### src/rtl/msft_dv_debug_apb_pkg.sv
// Shared types for the DV debug APB arbiter.
// State encoding, request bundle and requester count.
package msft_dv_debug_apb_pkg;

  localparam int APB_ARB_NUM_REQ = 2;
  localparam int APB_PKG_AW      = 32;
  localparam int APB_PKG_DW      = 32;

  typedef enum logic [1:0] {
    IDLE,
    SETUP,
    ACCESS,
    DONE
  } apb_arb_state_e;

  typedef struct packed {
    logic [APB_PKG_AW-1:0]   addr;
    logic [APB_PKG_DW-1:0]   wdata;
    logic                    write;
    logic [APB_PKG_DW/8-1:0] strb;
  } apb_req_t;

endpackage

### src/rtl/msft_dv_debug_rr_arb2.sv
// Two-input round-robin picker.
// Holds last_grant; a tie goes to the other requester.
module msft_dv_debug_rr_arb2
  import msft_dv_debug_apb_pkg::*;
(
  input  logic                       clk_i,
  input  logic                       rstn_i,
  input  logic [APB_ARB_NUM_REQ-1:0] req,
  input  logic                       upd,
  output logic                       gnt,
  output logic                       any
);

  logic last_grant;

  // pick winner: single requester wins, tie alternates
  always_comb begin
    any = |req;
    if (req == 2'b11) gnt = ~last_grant;
    else              gnt = req[1];
  end

  // remember who won so the next tie flips
  always_ff @(posedge clk_i) begin
    if (!rstn_i)         last_grant <= 1'b1;
    else if (upd && any) last_grant <= gnt;
  end

endmodule

### src/rtl/msft_dv_debug_apb_arb.sv
// Two-requester APB master: round-robin grant,
// SETUP/ACCESS sequencing, ACCESS timeout.
module msft_dv_debug_apb_arb
  import msft_dv_debug_apb_pkg::*;
#(
  parameter int APB_ADDR_WIDTH = 32,
  parameter int APB_DATA_WIDTH = 32,
  parameter int TIMEOUT_CYCLES = 256
) (
  input  logic                        clk_i,
  input  logic                        rstn_i,
  input  logic                        req0_i,
  input  logic [APB_ADDR_WIDTH-1:0]   req0_addr_i,
  input  logic [APB_DATA_WIDTH-1:0]   req0_wdata_i,
  input  logic                        req0_write_i,
  input  logic [APB_DATA_WIDTH/8-1:0] req0_strb_i,
  output logic                        req0_ack_o,
  output logic [APB_DATA_WIDTH-1:0]   req0_rdata_o,
  output logic                        req0_err_o,
  input  logic                        req1_i,
  input  logic [APB_ADDR_WIDTH-1:0]   req1_addr_i,
  input  logic [APB_DATA_WIDTH-1:0]   req1_wdata_i,
  input  logic                        req1_write_i,
  input  logic [APB_DATA_WIDTH/8-1:0] req1_strb_i,
  output logic                        req1_ack_o,
  output logic [APB_DATA_WIDTH-1:0]   req1_rdata_o,
  output logic                        req1_err_o,
  output logic                        psel_o,
  output logic                        penable_o,
  output logic [APB_ADDR_WIDTH-1:0]   paddr_o,
  output logic [APB_DATA_WIDTH-1:0]   pwdata_o,
  output logic                        pwrite_o,
  output logic [APB_DATA_WIDTH/8-1:0] pstrb_o,
  input  logic [APB_DATA_WIDTH-1:0]   prdata_i,
  input  logic                        pready_i,
  input  logic                        pslverr_i
);

  localparam int CW =
    (TIMEOUT_CYCLES > 1) ? $clog2(TIMEOUT_CYCLES) : 1;
  localparam logic [CW-1:0] CNT_LAST =
    CW'(TIMEOUT_CYCLES - 1);
  localparam bit TO_EN = (TIMEOUT_CYCLES != 0);

  apb_arb_state_e              state;
  logic [CW-1:0]               cnt;
  logic                        gnt_q;
  logic                        gnt;
  logic                        any;
  logic                        tmo;
  logic [APB_ARB_NUM_REQ-1:0]  req_v;
  logic [APB_DATA_WIDTH-1:0]   rd_v;
  logic                        er_v;

  assign req_v = {req1_i, req0_i};

  msft_dv_debug_rr_arb2 u_rr (
    .clk_i  (clk_i),
    .rstn_i (rstn_i),
    .req    (req_v),
    .upd    (state == IDLE),
    .gnt    (gnt),
    .any    (any)
  );

  // completion data: timeout forces err with zero data
  always_comb begin
    tmo  = TO_EN && (cnt == CNT_LAST);
    rd_v = '0;
    er_v = 1'b1;
    if (pready_i) begin
      rd_v = pwrite_o ? '0 : prdata_i;
      er_v = pslverr_i;
    end
  end

  // transfer sequencer with registered APB and response outputs
  always_ff @(posedge clk_i) begin
    if (!rstn_i) begin
      state        <= IDLE;
      cnt          <= '0;
      gnt_q        <= 1'b0;
      psel_o       <= 1'b0;
      penable_o    <= 1'b0;
      paddr_o      <= '0;
      pwdata_o     <= '0;
      pwrite_o     <= 1'b0;
      pstrb_o      <= '0;
      req0_ack_o   <= 1'b0;
      req0_rdata_o <= '0;
      req0_err_o   <= 1'b0;
      req1_ack_o   <= 1'b0;
      req1_rdata_o <= '0;
      req1_err_o   <= 1'b0;
    end else begin
      req0_ack_o <= 1'b0;
      req1_ack_o <= 1'b0;
      unique case (state)
        IDLE: begin
          cnt <= '0;
          if (any) begin
            gnt_q    <= gnt;
            psel_o   <= 1'b1;
            paddr_o  <= gnt ? req1_addr_i  : req0_addr_i;
            pwdata_o <= gnt ? req1_wdata_i : req0_wdata_i;
            pwrite_o <= gnt ? req1_write_i : req0_write_i;
            pstrb_o  <= gnt ? req1_strb_i  : req0_strb_i;
            state    <= SETUP;
          end
        end
        SETUP: begin
          penable_o <= 1'b1;
          cnt       <= '0;
          state     <= ACCESS;
        end
        ACCESS: begin
          if (pready_i || tmo) begin
            psel_o    <= 1'b0;
            penable_o <= 1'b0;
            cnt       <= '0;
            state     <= DONE;
            if (gnt_q) begin
              req1_ack_o   <= 1'b1;
              req1_rdata_o <= rd_v;
              req1_err_o   <= er_v;
            end else begin
              req0_ack_o   <= 1'b1;
              req0_rdata_o <= rd_v;
              req0_err_o   <= er_v;
            end
          end else begin
            cnt <= cnt + 1'b1;
          end
        end
        DONE: begin
          cnt   <= '0;
          state <= IDLE;
        end
      endcase
    end
  end

endmodule

### config.mk
export PLATFORM = asap7
export DESIGN_NAME = msft_dv_debug_apb_arb
export DESIGN_NICKNAME = d
export VERILOG_FILES = /design/src/rtl/msft_dv_debug_apb_pkg.sv /design/src/rtl/msft_dv_debug_rr_arb2.sv /design/src/rtl/msft_dv_debug_apb_arb.sv
export SDC_FILE = /design/constraint.sdc
export NUM_CORES = 1
export LEC_CHECK = 0
export BUFFER_PORTS_ARGS = -buffer_cell BUFx2_ASAP7_75t_R
export CAP_MARGIN = 10
export CELL_PAD_IN_SITES_DETAIL_PLACEMENT = 2
export CELL_PAD_IN_SITES_GLOBAL_PLACEMENT = 2
export CORE_ASPECT_RATIO = 1.75
export CORE_MARGIN = 1
export CORE_UTILIZATION = 31
export CORNER = TC
export DETAILED_ROUTE_END_ITERATION = 12
export PLACE_DENSITY_LB_ADDON = 0.1
export SLEW_MARGIN = 20
export SYNTH_ARGS = -nofsm -noshare
export SYNTH_HDL_FRONTEND = slang
export SYNTH_SLANG_ARGS = --single-unit
### constraint.sdc
# times in ps, capacitances in fF
create_clock -name clk_i -period 300 [get_ports clk_i]
set_input_delay 45 -clock clk_i [delete_from_list [all_inputs] [get_ports clk_i]]
set_output_delay 45 -clock clk_i [all_outputs]
set_load 5 [all_outputs]
### asap7_excerpts/config.mk
# From asap7/config.mk (excerpt)
# A value set with ?= is a default, which the design's own settings replace.
export DONT_USE_CELLS          = *x1p*_ASAP7* *xp*_ASAP7*
export DONT_USE_CELLS          += SDF* ICG*
export MIN_ROUTING_LAYER       ?= M2
export MIN_CLK_ROUTING_LAYER   ?= M4
export MAX_ROUTING_LAYER       ?= M7
### asap7_excerpts/tech.lef
# From asap7/lef/asap7_tech_1x_201209.lef (excerpt)
LAYER M2
  TYPE ROUTING ;
  DIRECTION HORIZONTAL ;
  WIDTH 0.018 ;
  PITCH 0.045 0.036 ;
END M2
LAYER M3
  TYPE ROUTING ;
  DIRECTION VERTICAL ;
  PITCH 0.036 ;
  WIDTH 0.018 ;
END M3
LAYER M4
  TYPE ROUTING ;
  DIRECTION HORIZONTAL ;
  PITCH 0.048 ;
  WIDTH 0.024 ;
END M4
LAYER M5
  TYPE ROUTING ;
  DIRECTION VERTICAL ;
  PITCH 0.048 ;
  WIDTH 0.024 ;
END M5
LAYER M6
  TYPE ROUTING ;
  DIRECTION HORIZONTAL ;
  PITCH 0.064 ;
  WIDTH 0.032 ;
END M6
LAYER M7
  TYPE ROUTING ;
  DIRECTION VERTICAL ;
  PITCH 0.064 ;
  WIDTH 0.032 ;
  TYPE ROUTING ;
  DIRECTION VERTICAL ;
END M7
# From asap7/lef/asap7sc7p5t_28_R_1x_220121a.lef (excerpt)
SITE asap7sc7p5t
  CLASS CORE ;
  SIZE 0.054 BY 0.270 ;
END asap7sc7p5t
### asap7_excerpts/setRC.tcl
# From asap7/setRC.tcl (excerpt)
# kohm/um and fF/um, for estimates until the routed wires are extracted.
set_layer_rc -layer M2 -resistance 4.62311E-02 -capacitance 1.84542E-01
set_layer_rc -layer M3 -resistance 3.63251E-02 -capacitance 1.53955E-01
set_layer_rc -layer M4 -resistance 2.03083E-02 -capacitance 1.89434E-01
set_layer_rc -layer M5 -resistance 1.93005E-02 -capacitance 1.71593E-01
set_layer_rc -layer M6 -resistance 1.18619E-02 -capacitance 1.76146E-01
set_layer_rc -layer M7 -resistance 1.25311E-02 -capacitance 1.47030E-01
set_wire_rc -signal -resistance 3.23151E-02 -capacitance 1.73323E-01
set_wire_rc -clock -resistance 5.13971E-02 -capacitance 1.44549E-01
### asap7_excerpts/cells.lib
/* Parts of the Liberty data used for synthesis and timing (excerpt, values as in the source).
   Cells: for some kinds of gate, the type with the most instances after synthesis of the first run.
   It also covers part of the worst setup path after layout of the first run. Some of that path's
   arcs have their delay table, in full. Further tables are examples, with their first few index
   points only. Units and nominal conditions, the same in each file, are given once. Everything else
   is left out. */
/* asap7/lib/NLDM/asap7sc7p5t_INVBUF_RVT_TT_nldm_220122.lib.gz */
library (asap7sc7p5t_INVBUF_RVT_TT_nldm_211120) {
  delay_model : table_lookup;
  capacitive_load_unit (1,ff);
  leakage_power_unit : "1pW";
  time_unit : "1ps";
  voltage_unit : "1V";
  nom_temperature : 25;
  nom_voltage : 0.7;
  operating_conditions (PVT_0P7V_25C) {
    process : 1;
    temperature : 25;
    voltage : 0.7;
  }
  lu_table_template (delay_template_7x7_x1) {
    variable_1 : input_net_transition;
    variable_2 : total_output_net_capacitance;
  }
  cell (BUFx3_ASAP7_75t_R) {
    area : 0.08748;
    pin (Y) {
      direction : output;
      function : "A";
      max_capacitance : 92.16;
      timing () {
        related_pin : "A";
        timing_sense : positive_unate;
        timing_type : combinational;
        cell_rise (delay_template_7x7_x1) {
          index_1 ("5, 10, 20, 40, 80, 160, 320");
          index_2 ("1.44, 2.88, 5.76, 11.52, 23.04, 46.08, 92.16");
          values ( \
            "15.3359, 17.743, 21.9643, 29.8402, 45.2127, 75.7325, 136.685", \
            "17.108, 19.5031, 23.7218, 31.6066, 46.9681, 77.5072, 138.462", \
            "20.3993, 22.7706, 26.961, 34.7612, 50.1283, 80.6707, 141.619", \
            "25.6271, 28.069, 32.3295, 40.228, 55.5787, 85.9752, 146.954", \
            "32.6833, 35.2581, 39.5581, 47.4627, 62.842, 93.3083, 154.336", \
            "41.9449, 44.8229, 49.3642, 57.2867, 72.6131, 103.187, 164.469", \
            "53.6869, 56.99, 62.0785, 70.2437, 85.4655, 115.86, 176.886" \
          );
        }
      }
    }
    pin (A) {
      direction : input;
      capacitance : 0.62959;
    }
  }
  cell (INVx1_ASAP7_75t_R) {
    area : 0.04374;
    leakage_power () {
      value : 51.1588;
    }
    pin (Y) {
      direction : output;
      function : "!A";
      max_capacitance : 46.08;
    }
    pin (A) {
      direction : input;
      capacitance : 0.619928;
    }
  }
}
/* asap7/lib/NLDM/asap7sc7p5t_OA_RVT_TT_nldm_211120.lib.gz */
library (asap7sc7p5t_OA_RVT_TT_nldm_211120) {
  cell (OA21x2_ASAP7_75t_R) {
    area : 0.10206;
    leakage_power () {
      value : 177.822;
    }
    pin (Y) {
      direction : output;
      function : "(A1 * B) + (A2 * B)";
      max_capacitance : 92.16;
    }
    pin (A1) {
      direction : input;
      capacitance : 0.554684;
    }
    pin (A2) {
      direction : input;
      capacitance : 0.584891;
    }
    pin (B) {
      direction : input;
      capacitance : 0.572654;
    }
  }
}
/* asap7/lib/NLDM/asap7sc7p5t_SEQ_RVT_TT_nldm_220123.lib */
library (asap7sc7p5t_SEQ_RVT_TT_nldm_220123) {
  lu_table_template (delay_template_7x7) {
    variable_1 : input_net_transition;
    variable_2 : total_output_net_capacitance;
  }
  power_lut_template (passive_power_template_7x1) {
    variable_1 : input_transition_time;
  }
  cell (DFFHQNx1_ASAP7_75t_R) {
    area : 0.2916;
    leakage_power () {
      value : 229.737;
    }
    pin (QN) {
      direction : output;
      function : "IQN";
      max_capacitance : 46.08;
      timing () {
        related_pin : "CLK";
        timing_sense : non_unate;
        timing_type : rising_edge;
        cell_fall (delay_template_7x7) {
          index_1 ("5, 10, 20, 40, 80, 160, 320");
          index_2 ("0.72, 1.44, 2.88, 5.76, 11.52, 23.04, 46.08");
          values ( \
            "45.3965, 50.6291, 58.9449, 71.3712, 92.0028, 130.155, 205.035", \
            "47.1353, 52.3665, 60.6831, 73.1098, 93.7363, 131.906, 206.78", \
            "50.4067, 55.6394, 63.9543, 76.3841, 97.0178, 135.181, 210.049", \
            "56.0443, 61.2689, 69.5821, 82.014, 102.663, 140.816, 215.688", \
            "63.7522, 69.0054, 77.3232, 89.7627, 110.403, 148.556, 223.446", \
            "74.2208, 79.4393, 87.7537, 100.194, 120.85, 159.017, 233.905", \
            "88.24, 93.4425, 101.744, 114.199, 134.848, 173.039, 247.907" \
          );
        }
      }
    }
    pin (CLK) {
      direction : input;
      capacitance : 0.474736;
      internal_power () {
        when : "(!D * !QN)";
        fall_power (passive_power_template_7x1) {
          index_1 ("5, 10, 20");
          values ( \
            "0.573837, 0.570405, 0.564506" \
          );
        }
      }
    }
    pin (D) {
      direction : input;
      capacitance : 0.558822;
    }
    ff (IQN,IQNN) {
      clocked_on : "CLK";
      next_state : "!D";
    }
  }
}
/* asap7/lib/NLDM/asap7sc7p5t_SIMPLE_RVT_TT_nldm_211120.lib.gz */
library (asap7sc7p5t_SIMPLE_RVT_TT_nldm_211120) {
  lu_table_template (delay_template_7x7_x1) {
    variable_1 : input_net_transition;
    variable_2 : total_output_net_capacitance;
  }
  cell (OR4x1_ASAP7_75t_R) {
    area : 0.10206;
    pin (Y) {
      direction : output;
      function : "(A) + (B) + (C) + (D)";
      max_capacitance : 46.08;
      timing () {
        related_pin : "A";
        timing_sense : positive_unate;
        timing_type : combinational;
        cell_fall (delay_template_7x7_x1) {
          index_1 ("5, 10, 20, 40, 80, 160, 320");
          index_2 ("0.72, 1.44, 2.88, 5.76, 11.52, 23.04, 46.08");
          values ( \
            "31.7586, 35.8419, 42.4204, 53.4668, 73.1916, 110.874, 185.607", \
            "32.5444, 36.6141, 43.2247, 54.2586, 73.9771, 111.687, 186.401", \
            "34.8746, 38.9533, 45.5377, 56.5837, 76.3293, 114.017, 188.751", \
            "40.6072, 44.657, 51.1899, 62.2446, 81.9758, 119.677, 194.4", \
            "49.3428, 53.5045, 60.4767, 71.8602, 91.7959, 129.553, 204.302", \
            "62.3564, 66.7744, 73.6248, 84.9738, 105.066, 143.264, 217.928", \
            "81.5583, 86.2878, 93.4991, 105.023, 125.225, 163.369, 238.772" \
          );
        }
      }
    }
    pin (A) {
      direction : input;
      capacitance : 0.596175;
    }
    pin (B) {
      direction : input;
      capacitance : 0.551855;
    }
    pin (C) {
      direction : input;
      capacitance : 0.547777;
    }
    pin (D) {
      direction : input;
      capacitance : 0.567232;
    }
  }
}
## After elaboration in Yosys (flattened, before gate mapping)

Index checks and enable logic that the tools add are counted.

| storage, ports and cells | value |
|---|---|
| output and inout port bits | 139 |
| logic and storage cells | 59 |
| bits in registers | 151 |
| bits of input ports | 176 |

| cells by class | value |
|---|---|
| eq/ne operators | 7 |
| reduce and logical (&&, ||, !) cells | 14 |
| add/subtract/negate cells | 1 |
| multiplexer cells | 19 |
| bitwise gates (word level) | 2 |

Operator list:

| kind | number |
|---|---|
| $mux W32 | 4 |
| $pmux W8 S2 | 1 |
| $reduce_and A3 Y1 | 4 |
| $add A8 B1 Y8 const B | 1 |
| $eq A8 B8 Y1 const B | 1 |
| $mux W8 | 1 |
| $pmux W2 S4 | 1 |
| $mux W1 | 7 |
| $eq A2 B2 Y1 const B | 3 |
| $reduce_and A2 Y1 | 3 |
| $mux W2 | 2 |
| $mux W4 | 1 |
| $ne A2 B2 Y1 const B | 2 |
| $pmux W1 S2 | 2 |
| $reduce_bool A2 Y1 | 2 |
| $reduce_or A3 Y1 | 1 |
| $eq A2 B1 Y1 const B | 1 |
| $logic_not A2 Y1 | 1 |
| $not A1 Y1 | 2 |
| $reduce_or A2 Y1 | 1 |
| $logic_and A1 B1 Y1 | 1 |
| $logic_or A1 B1 Y1 | 1 |

## Longest topological paths before layout

Gate-level depths: netlist of the first run.

| depth | value |
|---|---|
| depth in word-level cells | 4 |
| depth in mapped cells | 7 |
| gate-level depth less buffers | 4 |

## By module

Synthesis of the first run repeated with hierarchy kept, for this count alone.

| unflattened totals | value |
|---|---|
| cells, all modules | 897 |
| area total of the unflattened synthesis | 107.965 um^2 |

By module, submodules not included:

| module | area an instance (um^2) | cells each | times used | seq. area each (um^2) |
|---|---|---|---|---|
| msft_dv_debug_apb_arb | 107.061 | 889 | 1 | 43.740 |
| msft_dv_debug_rr_arb2 | 0.904 | 8 | 1 | 0.292 |

## Least setup slack after synthesis of the first run

No wires, ideal clock.

| timing path | value |
|---|---|
| kind | register to register |
| start point | register cnt[0] |
| end point | register req0_ack_o |
| data required time | 279.6 ps |
| period minus slack after synthesis | 253.0 ps |
| library setup time | 20.4 ps |
| stages on the path, launching flop included | 7 |
| buffers on the path | 2 |
| data arrival time | 232.6 ps |
| path slack | 47.0 ps |
| path through | DFFHQNx1 -> OR4x1 -> OAI21x1 -> BUFx3 -> BUFx12f -> AND2x2 -> AND3x1 |

| between the ends | value |
|---|---|
| cells in the longest elaborated chain, start to end | 3 |

Ends and longest elaborated chain:

| element | line | RTL |
|---|---|---|
| start, declared | msft_dv_debug_apb_arb.sv:46 | `logic [CW-1:0] cnt;` |
| start signal, assigned | msft_dv_debug_apb_arb.sv:132 | `cnt <= cnt + 1'b1;` |
| $eq A8 B8 Y1 | msft_dv_debug_apb_arb.sv:68 | `tmo = TO_EN && (cnt == CNT_LAST);` |
| $logic_or A1 B1 Y1 | msft_dv_debug_apb_arb.sv:117 | `if (pready_i \|\| tmo) begin` |
| $reduce_and A3 Y1 (no line) | -- |  |
| end signal, assigned | msft_dv_debug_apb_arb.sv:89 | `req0_ack_o <= 1'b0;` |
| end signal, assigned | msft_dv_debug_apb_arb.sv:96 | `req0_ack_o <= 1'b0;` |
| end signal, assigned | msft_dv_debug_apb_arb.sv:127 | `req0_ack_o <= 1'b1;` |
| end, declared | msft_dv_debug_apb_arb.sv:17 | `output logic req0_ack_o,` |

Every way passes these cells.
A chain may end at the register's enable or synchronous reset.

## Final worst setup path of the first run

| timing path | value |
|---|---|
| start point | register cnt[0] |
| end point | register req0_rdata_o[29] |

| between the ends | value |
|---|---|
| cells in the longest elaborated chain, start to end | 3 |

Ends and longest elaborated chain:

| element | line | RTL |
|---|---|---|
| $eq A8 B8 Y1 | msft_dv_debug_apb_arb.sv:68 |  |
| $logic_or A1 B1 Y1 | msft_dv_debug_apb_arb.sv:117 |  |
| $reduce_and A3 Y1 (no line) | -- |  |
| end signal, assigned | msft_dv_debug_apb_arb.sv:128 | `req0_rdata_o <= rd_v;` |
| end, declared | msft_dv_debug_apb_arb.sv:18 | `output logic [APB_DATA_WIDTH-1:0] req0_rdata_o,` |

Every way passes these cells.

## The excerpt's cells in the synthesized netlist of the first run

Cells by type:

| cell type | number | total area (um^2) |
|---|---|---|
| OA21x2 | 207 | 21.126 |
| DFFHQNx1 | 151 | 44.032 |
| INVx1 | 143 | 6.255 |
| BUFx3 | 6 | 0.525 |
| OR4x1 | 4 | 0.408 |
| other types (14) | 394 | 38.185 |
| total | 905 | 110.531 |

## Slew, load and delay along the final worst setup path of the first run

With extracted wires. A load is pins plus wire; the timer also models wire resistance, so a delay can differ from the table's value at that load.

| start of the path | value |
|---|---|
| kind | register to register |
| clock arrival at the launching flip-flop | 79.4 ps |

Arcs:

| cell type | pins | edge in and out | wire delay to the input (ps) | slew at the input (ps) | fanout | output load (fF) | arc delay (ps) | arrival at the output (ps) |
|---|---|---|---|---|---|---|---|---|
| DFFHQNx1 | CLK->QN | rise->fall | 0.0 | 12.7 | 5 | 4.19 | 67.0 | 146.5 |
| OR4x1 | A->Y | fall->fall | 0.3 | 45.1 | 2 | 1.84 | 47.6 | 194.3 |
| OAI21x1 | A1->Y | fall->rise | 0.1 | 22.7 | 3 | 3.05 | 25.2 | 219.7 |
| BUFx6f | A->Y | rise->rise | 0.2 | 35.3 | 12 | 13.63 | 30.3 | 250.1 |
| BUFx3 | A->Y | rise->rise | 1.9 | 27.3 | 8 | 9.87 | 33.8 | 285.8 |
| AOI21x1 | A1->Y | rise->fall | 1.8 | 35.3 | 1 | 0.74 | 15.2 | 302.8 |
| OA21x2 | A2->Y | fall->fall | 0.1 | 18.5 | 1 | 0.68 | 26.0 | 328.8 |

| end of the path | value |
|---|---|
| data arrival time | 328.9 ps |
| data required time | 371.7 ps |
| path slack | 42.8 ps |

==> run metrics, run 1 <==
outcome=finished clean; max-cap violations=0; max-slew violation count=0; vias per cell=roughly 6.6; Fin Clk Skew=6.96 ps; HP Class=in -> reg; DR iter-0 viols=103; Fmax achieved=around 3.9 GHz; Bufs and invs on worst path=2; num rows=roughly 90; grt total ovfl=0; Final min period=about 260 ps; Ports=315; pre-CTS WS=47.3 ps; Layout fillers=roughly 2300; count of cells resized by post-cts repair=0; Post-DP Area=between 100 and 150 sq um; CTS buffer count=17; Net Sw Power=about 0.56 mW; Final period util=0.857; via count=9010; Worst Path Max Fanout=12; Crit-path slowest cell=DFFHQNx1; Avg Cell Area, Syn=about 0.12 sq um; Gate power share=0.242; VDD IR-drop max=5.45 mV; CTS root buf=BUFx8; CTS tree=built; Setup Fix Bufs, Post-CTS=0; critical-path cell list=OR4x1 -> OAI21x1 -> BUFx6f -> BUFx3 -> AOI21x1 -> OA21x2; Synthesized Nets=about 1100; Sw Share=0.284; # setup viols final=0; Top delay family on crit path=flip-flops; Cells after Synth=between 900 and 1000; CTS clk-pin slew, worst paths=14 ps; H-tree levels=4; Final Hold Fails=0; # DRC=0; Pre-antenna DRT Iters=4; Seq/Total Area, Yosys=0.398; Die Width=between 15 and 20 um; vias in the first global route=between 9000 and 10000; fin area=approximately 140 sq um; HPWL Detailed=around 2.5 mm; area growth from synthesis to layout=29.6%; Syn Std Cell Area=between 100 and 150 sq um; total power=about 2.0 mW; RSZ-0062 raised after global routing=false; Placeable Area=approximately 350 sq um; startpoint types=flip-flop; GPL Wtd Cong=~0.55; Initial Util=0.313; Crit path largest cell delay=67 ps; Slew HR=0.597; internal power=~1.4 mW; Seq pwr share=0.350; post-route ant nets=0; critical setup path kind=reg -> reg; die height=roughly 27 um; TNS Setup=0 ps; WL per Instance=approximately 2.5 um; Yosys cell types=19; first-pass GRT wire length=5.11 mm; worst setup margin=42.8 ps; Clock power frac=0.408; fraction of layout instances using a drive strength above 1=0.563; Port Buffers=314; worst-skew pair later-pin latency=approximately 81 ps; clk sinks=approximately 150; Layout Utilization=0.406; Slew @ Worst Pin=about 130 ps; Critical Path RT=between 300 and 400 ps; power per cell area=about 14000 mW/mm^2; Critical Path Sink Type=flip-flop; WP data arrival=329 ps; Max Root-Sink Buffers=2; Leak Pwr=~140 nW; Final Net Count=~1400; total track usage=0.0930; ANT cells=0; die area=between 400 and 500 sq um; Total Wirelength=between 3 and 4 mm; Ys Warns=1; largest net degree at the start of global routing=70; #FFs+latches synth=roughly 150
[cells in the mapped netlist]
cell        n  area, sq um
OAI21x1     7        0.816
BUFx3       6        0.525
AND2x2      9        0.787
NOR2x1      2        0.175
BUFx2      82         5.98
INVx1     143         6.25
OA211x2    71         8.28
OR3x1       2        0.175
BUFx12f     3        0.787
AND4x1      2        0.204
OR4x1       4        0.408
DFFHQNx1  151         44.0
AO21x1     71         6.21
OA21x2    207         21.1
XOR2x2      3        0.481
AOI21x1    64         7.46
OR2x2       1       0.0875
AND3x1     74         6.47
NAND2x1     3        0.262
[cell families (layout without fill, tap and decap cells)]
| logic type | after synthesis | after routing | share of synthesized area |
|---|---|---|---|
| buffers and inverters | 234 | 520 | 0.123 |
| DFF | 151 | 151 | 0.398 |
| AOI/OAI and AO/OA | 420 | 420 | 0.397 |
| and+or+nand+nor | 97 | 97 | 0.0776 |
| xor gates and xnor gates | 3 | 3 | 0.00435 |
[through the flow]
step           instances  hold slack (ps)
6_report            1375             5.10
3_3_place_gp        1342             67.5
2_1_floorplan        905             62.0
3_5_place_dp        1342             68.2
4_1_cts             1375             1.46
5_1_grt             1375             1.44
[flip-flops by register name, indices dropped and copies added, names as in the netlist]
name and cells:
cnt 8, gnt_q 1, paddr_o 32, penable_o 1
psel_o 1, pstrb_o 4, pwdata_o 32, pwrite_o 1
req0_ack_o 1, req0_err_o 1, req0_rdata_o 32, req1_ack_o 1
req1_err_o 1, req1_rdata_o 32, state 2, u_rr.last_grant 1
[worst register-to-register path: stages (launching register included)]
cell and delay (ps):
DFFHQNx1 67, OR4x1 48, OAI21x1 25, BUFx6f 30, BUFx3 36, AOI21x1 17
OA21x2 26
[power by group through the flow]
stage          Clock [mW]  Sequential (mW)  Combinational, mW
2_1_floorplan           0            0.707              0.360
3_3_place_gp            0            0.709              0.482
3_5_place_dp            0            0.710              0.484
4_1_cts             0.819            0.693              0.486
5_1_grt             0.838            0.694              0.503
6_report            0.807            0.693              0.478
[routing by layer]
layer  track usage  wire [um]  up-vias  part of all wire
M5          0.0398        184        0             0.054
M1               -          -     3617                 -
M3           0.174       1480      501              0.44
M2           0.179       1240     4754              0.37
M6               0          0        0                 0
M7               0          0        -                 0
M4          0.0678        475      138              0.14
[area by class of cell]
class                           count  area (sq um)  area share
Timing Repair Buffer              345          26.7       0.186
Clock buffer                       26          7.36      0.0514
Tap cell                          184          5.37      0.0375
Multi-Input combinational cell    520          53.0       0.370
Clock inverter                      6         0.539     0.00377
Inverter                          143          6.27      0.0438
Sequential cell                   151          44.0       0.307
[cell usage in the layout, fill, tap and decap left out]
cell type / count
BUFx2: 317
OA21x2: 207
DFFHQNx1: 150
INVx1: 142
AND3x1: 74
OA211x2: 71
AO21x1: 71
AOI21x1: 64
BUFx6f: 17
BUFx16f: 16
BUFx3: 13
AND2x2: 9
OAI21x1: 7
OR4x1: 4
XOR2x2: 3
NAND2x1: 3
BUFx24: 3
INVx3: 3
BUFx10: 3
AND4x1: 2
OR3x1: 2
NOR2x1: 2
INVx5: 2
INVx2: 1
OR2x2: 1
BUFx8: 1
BUFx4f: 1
INVx6: 1
DFFHQNx2: 1
[timing repair]
action,CTS,global route
hold buffers,1,0
endpoints found under the setup margin,0,0
endpoints found under the hold margin,5,0
[final timing paths]
| path | cells after the start | slack (ps) | endpoint | from |
|---|---|---|---|---|
| max | 6 | 43 | req0_rdata_o[29] | cnt[0] |
| min | 3 | 5 | paddr_o[12] | req0_addr_i[12] |
| max reg2reg | 6 | 43 | req0_rdata_o[29] | cnt[0] |
| min reg2reg | 1 | 63 | req0_ack_o | gnt_q |
Power figures use the tool's default switching activity.
==> run 2, diff against run 1 <==
PLACE_DENSITY_LB_ADDON = 0.05   (was 0.1)
==> run metrics, run 2 (synthesis results as in run 1) <==
outcome=finished clean; Final Hold Fails=0 (unchanged); max-cap violations=0 (unchanged); ANT cells=0 (unchanged); DRT M2 WL=1.25 mm (+1.0%); DR iter-0 viols=134 (+30%); Leak Pwr=140 nW (about the same); Max Root-Sink Buffers=2 (unchanged); area growth from synthesis to layout=29.5% (about the same); # setup viols final=0 (unchanged); largest net degree at the start of global routing=65 (-7.1%); WL per Instance=2.47 um (+0.46%); worst-skew pair later-pin latency=78 ps (-3 ps); grt M4 use=0.0651 (-0.00278); post-route ant nets=0 (unchanged); total power=1.97 mW (-0.55%); max-slew violation count=0 (unchanged); Initial Util=0.313 (unchanged); Final period util=0.861 (+0.00359); Slew @ Worst Pin=116 ps (-13.0 ps); CTS buffer count=17 (unchanged); Worst Hold End=req1_rdata_o[10]; Reg-to-Reg Start=cnt[0]; Fin Clk Skew=5.31 ps (-1.65 ps); worst setup margin=41.7 ps (-1.08 ps); worst reg2reg setup slack=42 ps (about the same); Critical Path RT=370 ps (about the same); TNS Setup=0 ps (unchanged); WP data arrival=328 ps (about the same); reg2reg end=req1_rdata_o[20]; Post-DP Area=135 sq um (about the same); M4 wire length=451 um (-5.1%); Pre-antenna DRT Iters=4 (unchanged); VDD IR-drop max=4.85 mV (-11%); Hold Path Stages=3 (unchanged); Placeable Area=353 sq um (unchanged); most common cell after layout, fill and taps aside=BUFx2; first-pass GRT wire length=5.09 mm (-0.35%); Layout fillers=2256 (-0.044%); CTS clk-pin slew, worst paths=13 ps (about the same); fraction of layout instances using a drive strength above 1=0.562 (about the same); count of cells resized by post-cts repair=0 (unchanged); clk sinks=151 (unchanged); CTS root buf=BUFx8; vias per cell=6.51 (-0.66%); # DRC=0 (unchanged); Worst Path Max Fanout=14 (+2); startpoint types=flip-flop; Final Net Count=1353 (-0.074%); Port Buffers=314 (unchanged); num rows=92 (unchanged); die height=27.0 um (unchanged); total track usage=0.0929 (about the same); pre-CTS WS=44.9 ps (-2.43 ps); die area=439 sq um (unchanged); Critical Path Sink Type=flip-flop; HPWL Detailed=2.58 mm (+2.1%); vias in the first global route=9101 (-1.6%); power per cell area=13700 mW/mm^2 (-0.47%); Total Wirelength=3.39 mm (+0.38%); H-tree levels=4 (unchanged); most frequent cells in the layout=BUFx2 (315), OA21x2 (207), DFFHQNx1 (150); CTS tree=built; Ports=315 (unchanged); fin area=143 sq um (about the same); grt total ovfl=0 (unchanged); critical setup path kind=reg -> reg; HP Class=in -> reg; Post-CTS Hold Fix Bufs=0 (-1); GPL Wtd Cong=0.553 (+0.40%); Die Width=16.3 um (unchanged); Hold Slack=5.31 ps (+0.202 ps); via count=8944 (-0.73%); M3 usage=0.180 (+0.00623); hold_sp=prdata_i[10]; Slew HR=0.638 (+0.0408); Final min period=258 ps (+1.08 ps); M2 Use GR=0.179 (about the same); M3 wire length=1.55 mm (+4.4%); Fmax achieved=3.87 GHz (-0.42%); layer carrying the most global-route usage=M3; Setup Fix Bufs, Post-CTS=0 (unchanged); RSZ-0062 raised after global routing=false; Worst R2R Path Depth=6 (unchanged)
==> run 2: cell types whose count changed in the layout (fill, tap and decap cells not counted) <==
cell    previous run  this run
BUFx24             3         2
BUFx3             13        11
BUFx10             3         4
BUFx6f            17        20
BUFx2            317       315
==> run 2: where the power goes <==
| group | switching (mW) | total, mW | internal, mW |
|---|---|---|---|
| Combinational | 0.268 | 0.479 | 0.211 |
| Sequential | 0.0169 | 0.693 | 0.676 |
| Clock | 0.275 | 0.795 | 0.520 |
==> run 2: how the worst max path moves through the flow <==
| stage | slack [ps] | startpoint | depth (start not counted) | to |
|---|---|---|---|---|
| final | 42 | cnt[0] | 6 | req1_rdata_o[20] |
| after global routing | 34 | cnt[0] | 6 | req0_rdata_o[25] |
| after CTS | 44 | cnt[0] | 6 | req1_rdata_o[18] |
| after detailed placement | 45 | cnt[0] | 5 | cnt[6] |
| after global placement | 49 | cnt[0] | 5 | cnt[6] |
| after floorplan | 47 | cnt[0] | 6 | req0_ack_o |
==> run 2: final cells by class <==
cell class	instances	area [sq um]	share of cell area
clock buffers	26	7.26	0.0507
clock inverters	6	0.539	0.00377
inverters	143	6.27	0.0438
multi-input cells	520	53.0	0.370
flip-flops and latches	151	44.0	0.308
well taps	184	5.37	0.0375
repair buffers	344	26.7	0.187
==> run 2: per-layer routing <==
metal  part of all wire  up-vias
M1                    -     3615
M2                 0.37     4729
M3                 0.46      479
M4                 0.13      121
M5                0.042        0
M6                    0        0
M7                    0        -
==> run 2: metrics by stage <==
stage,std cells,utilization
6_report,1374,0.406
5_1_grt,1374,0.406
4_1_cts,1374,0.406
3_5_place_dp,1342,0.384
3_3_place_gp,1342,0.384
2_1_floorplan,905,-
==> run 2: worst max-delay path, cell delays in order, from the launching register on <==
cell and delay [ps]:
DFFHQNx1 66, OR4x1 48, OAI21x1 31, BUFx6f 30
BUFx6f 28, AOI21x1 15, OA21x2 26
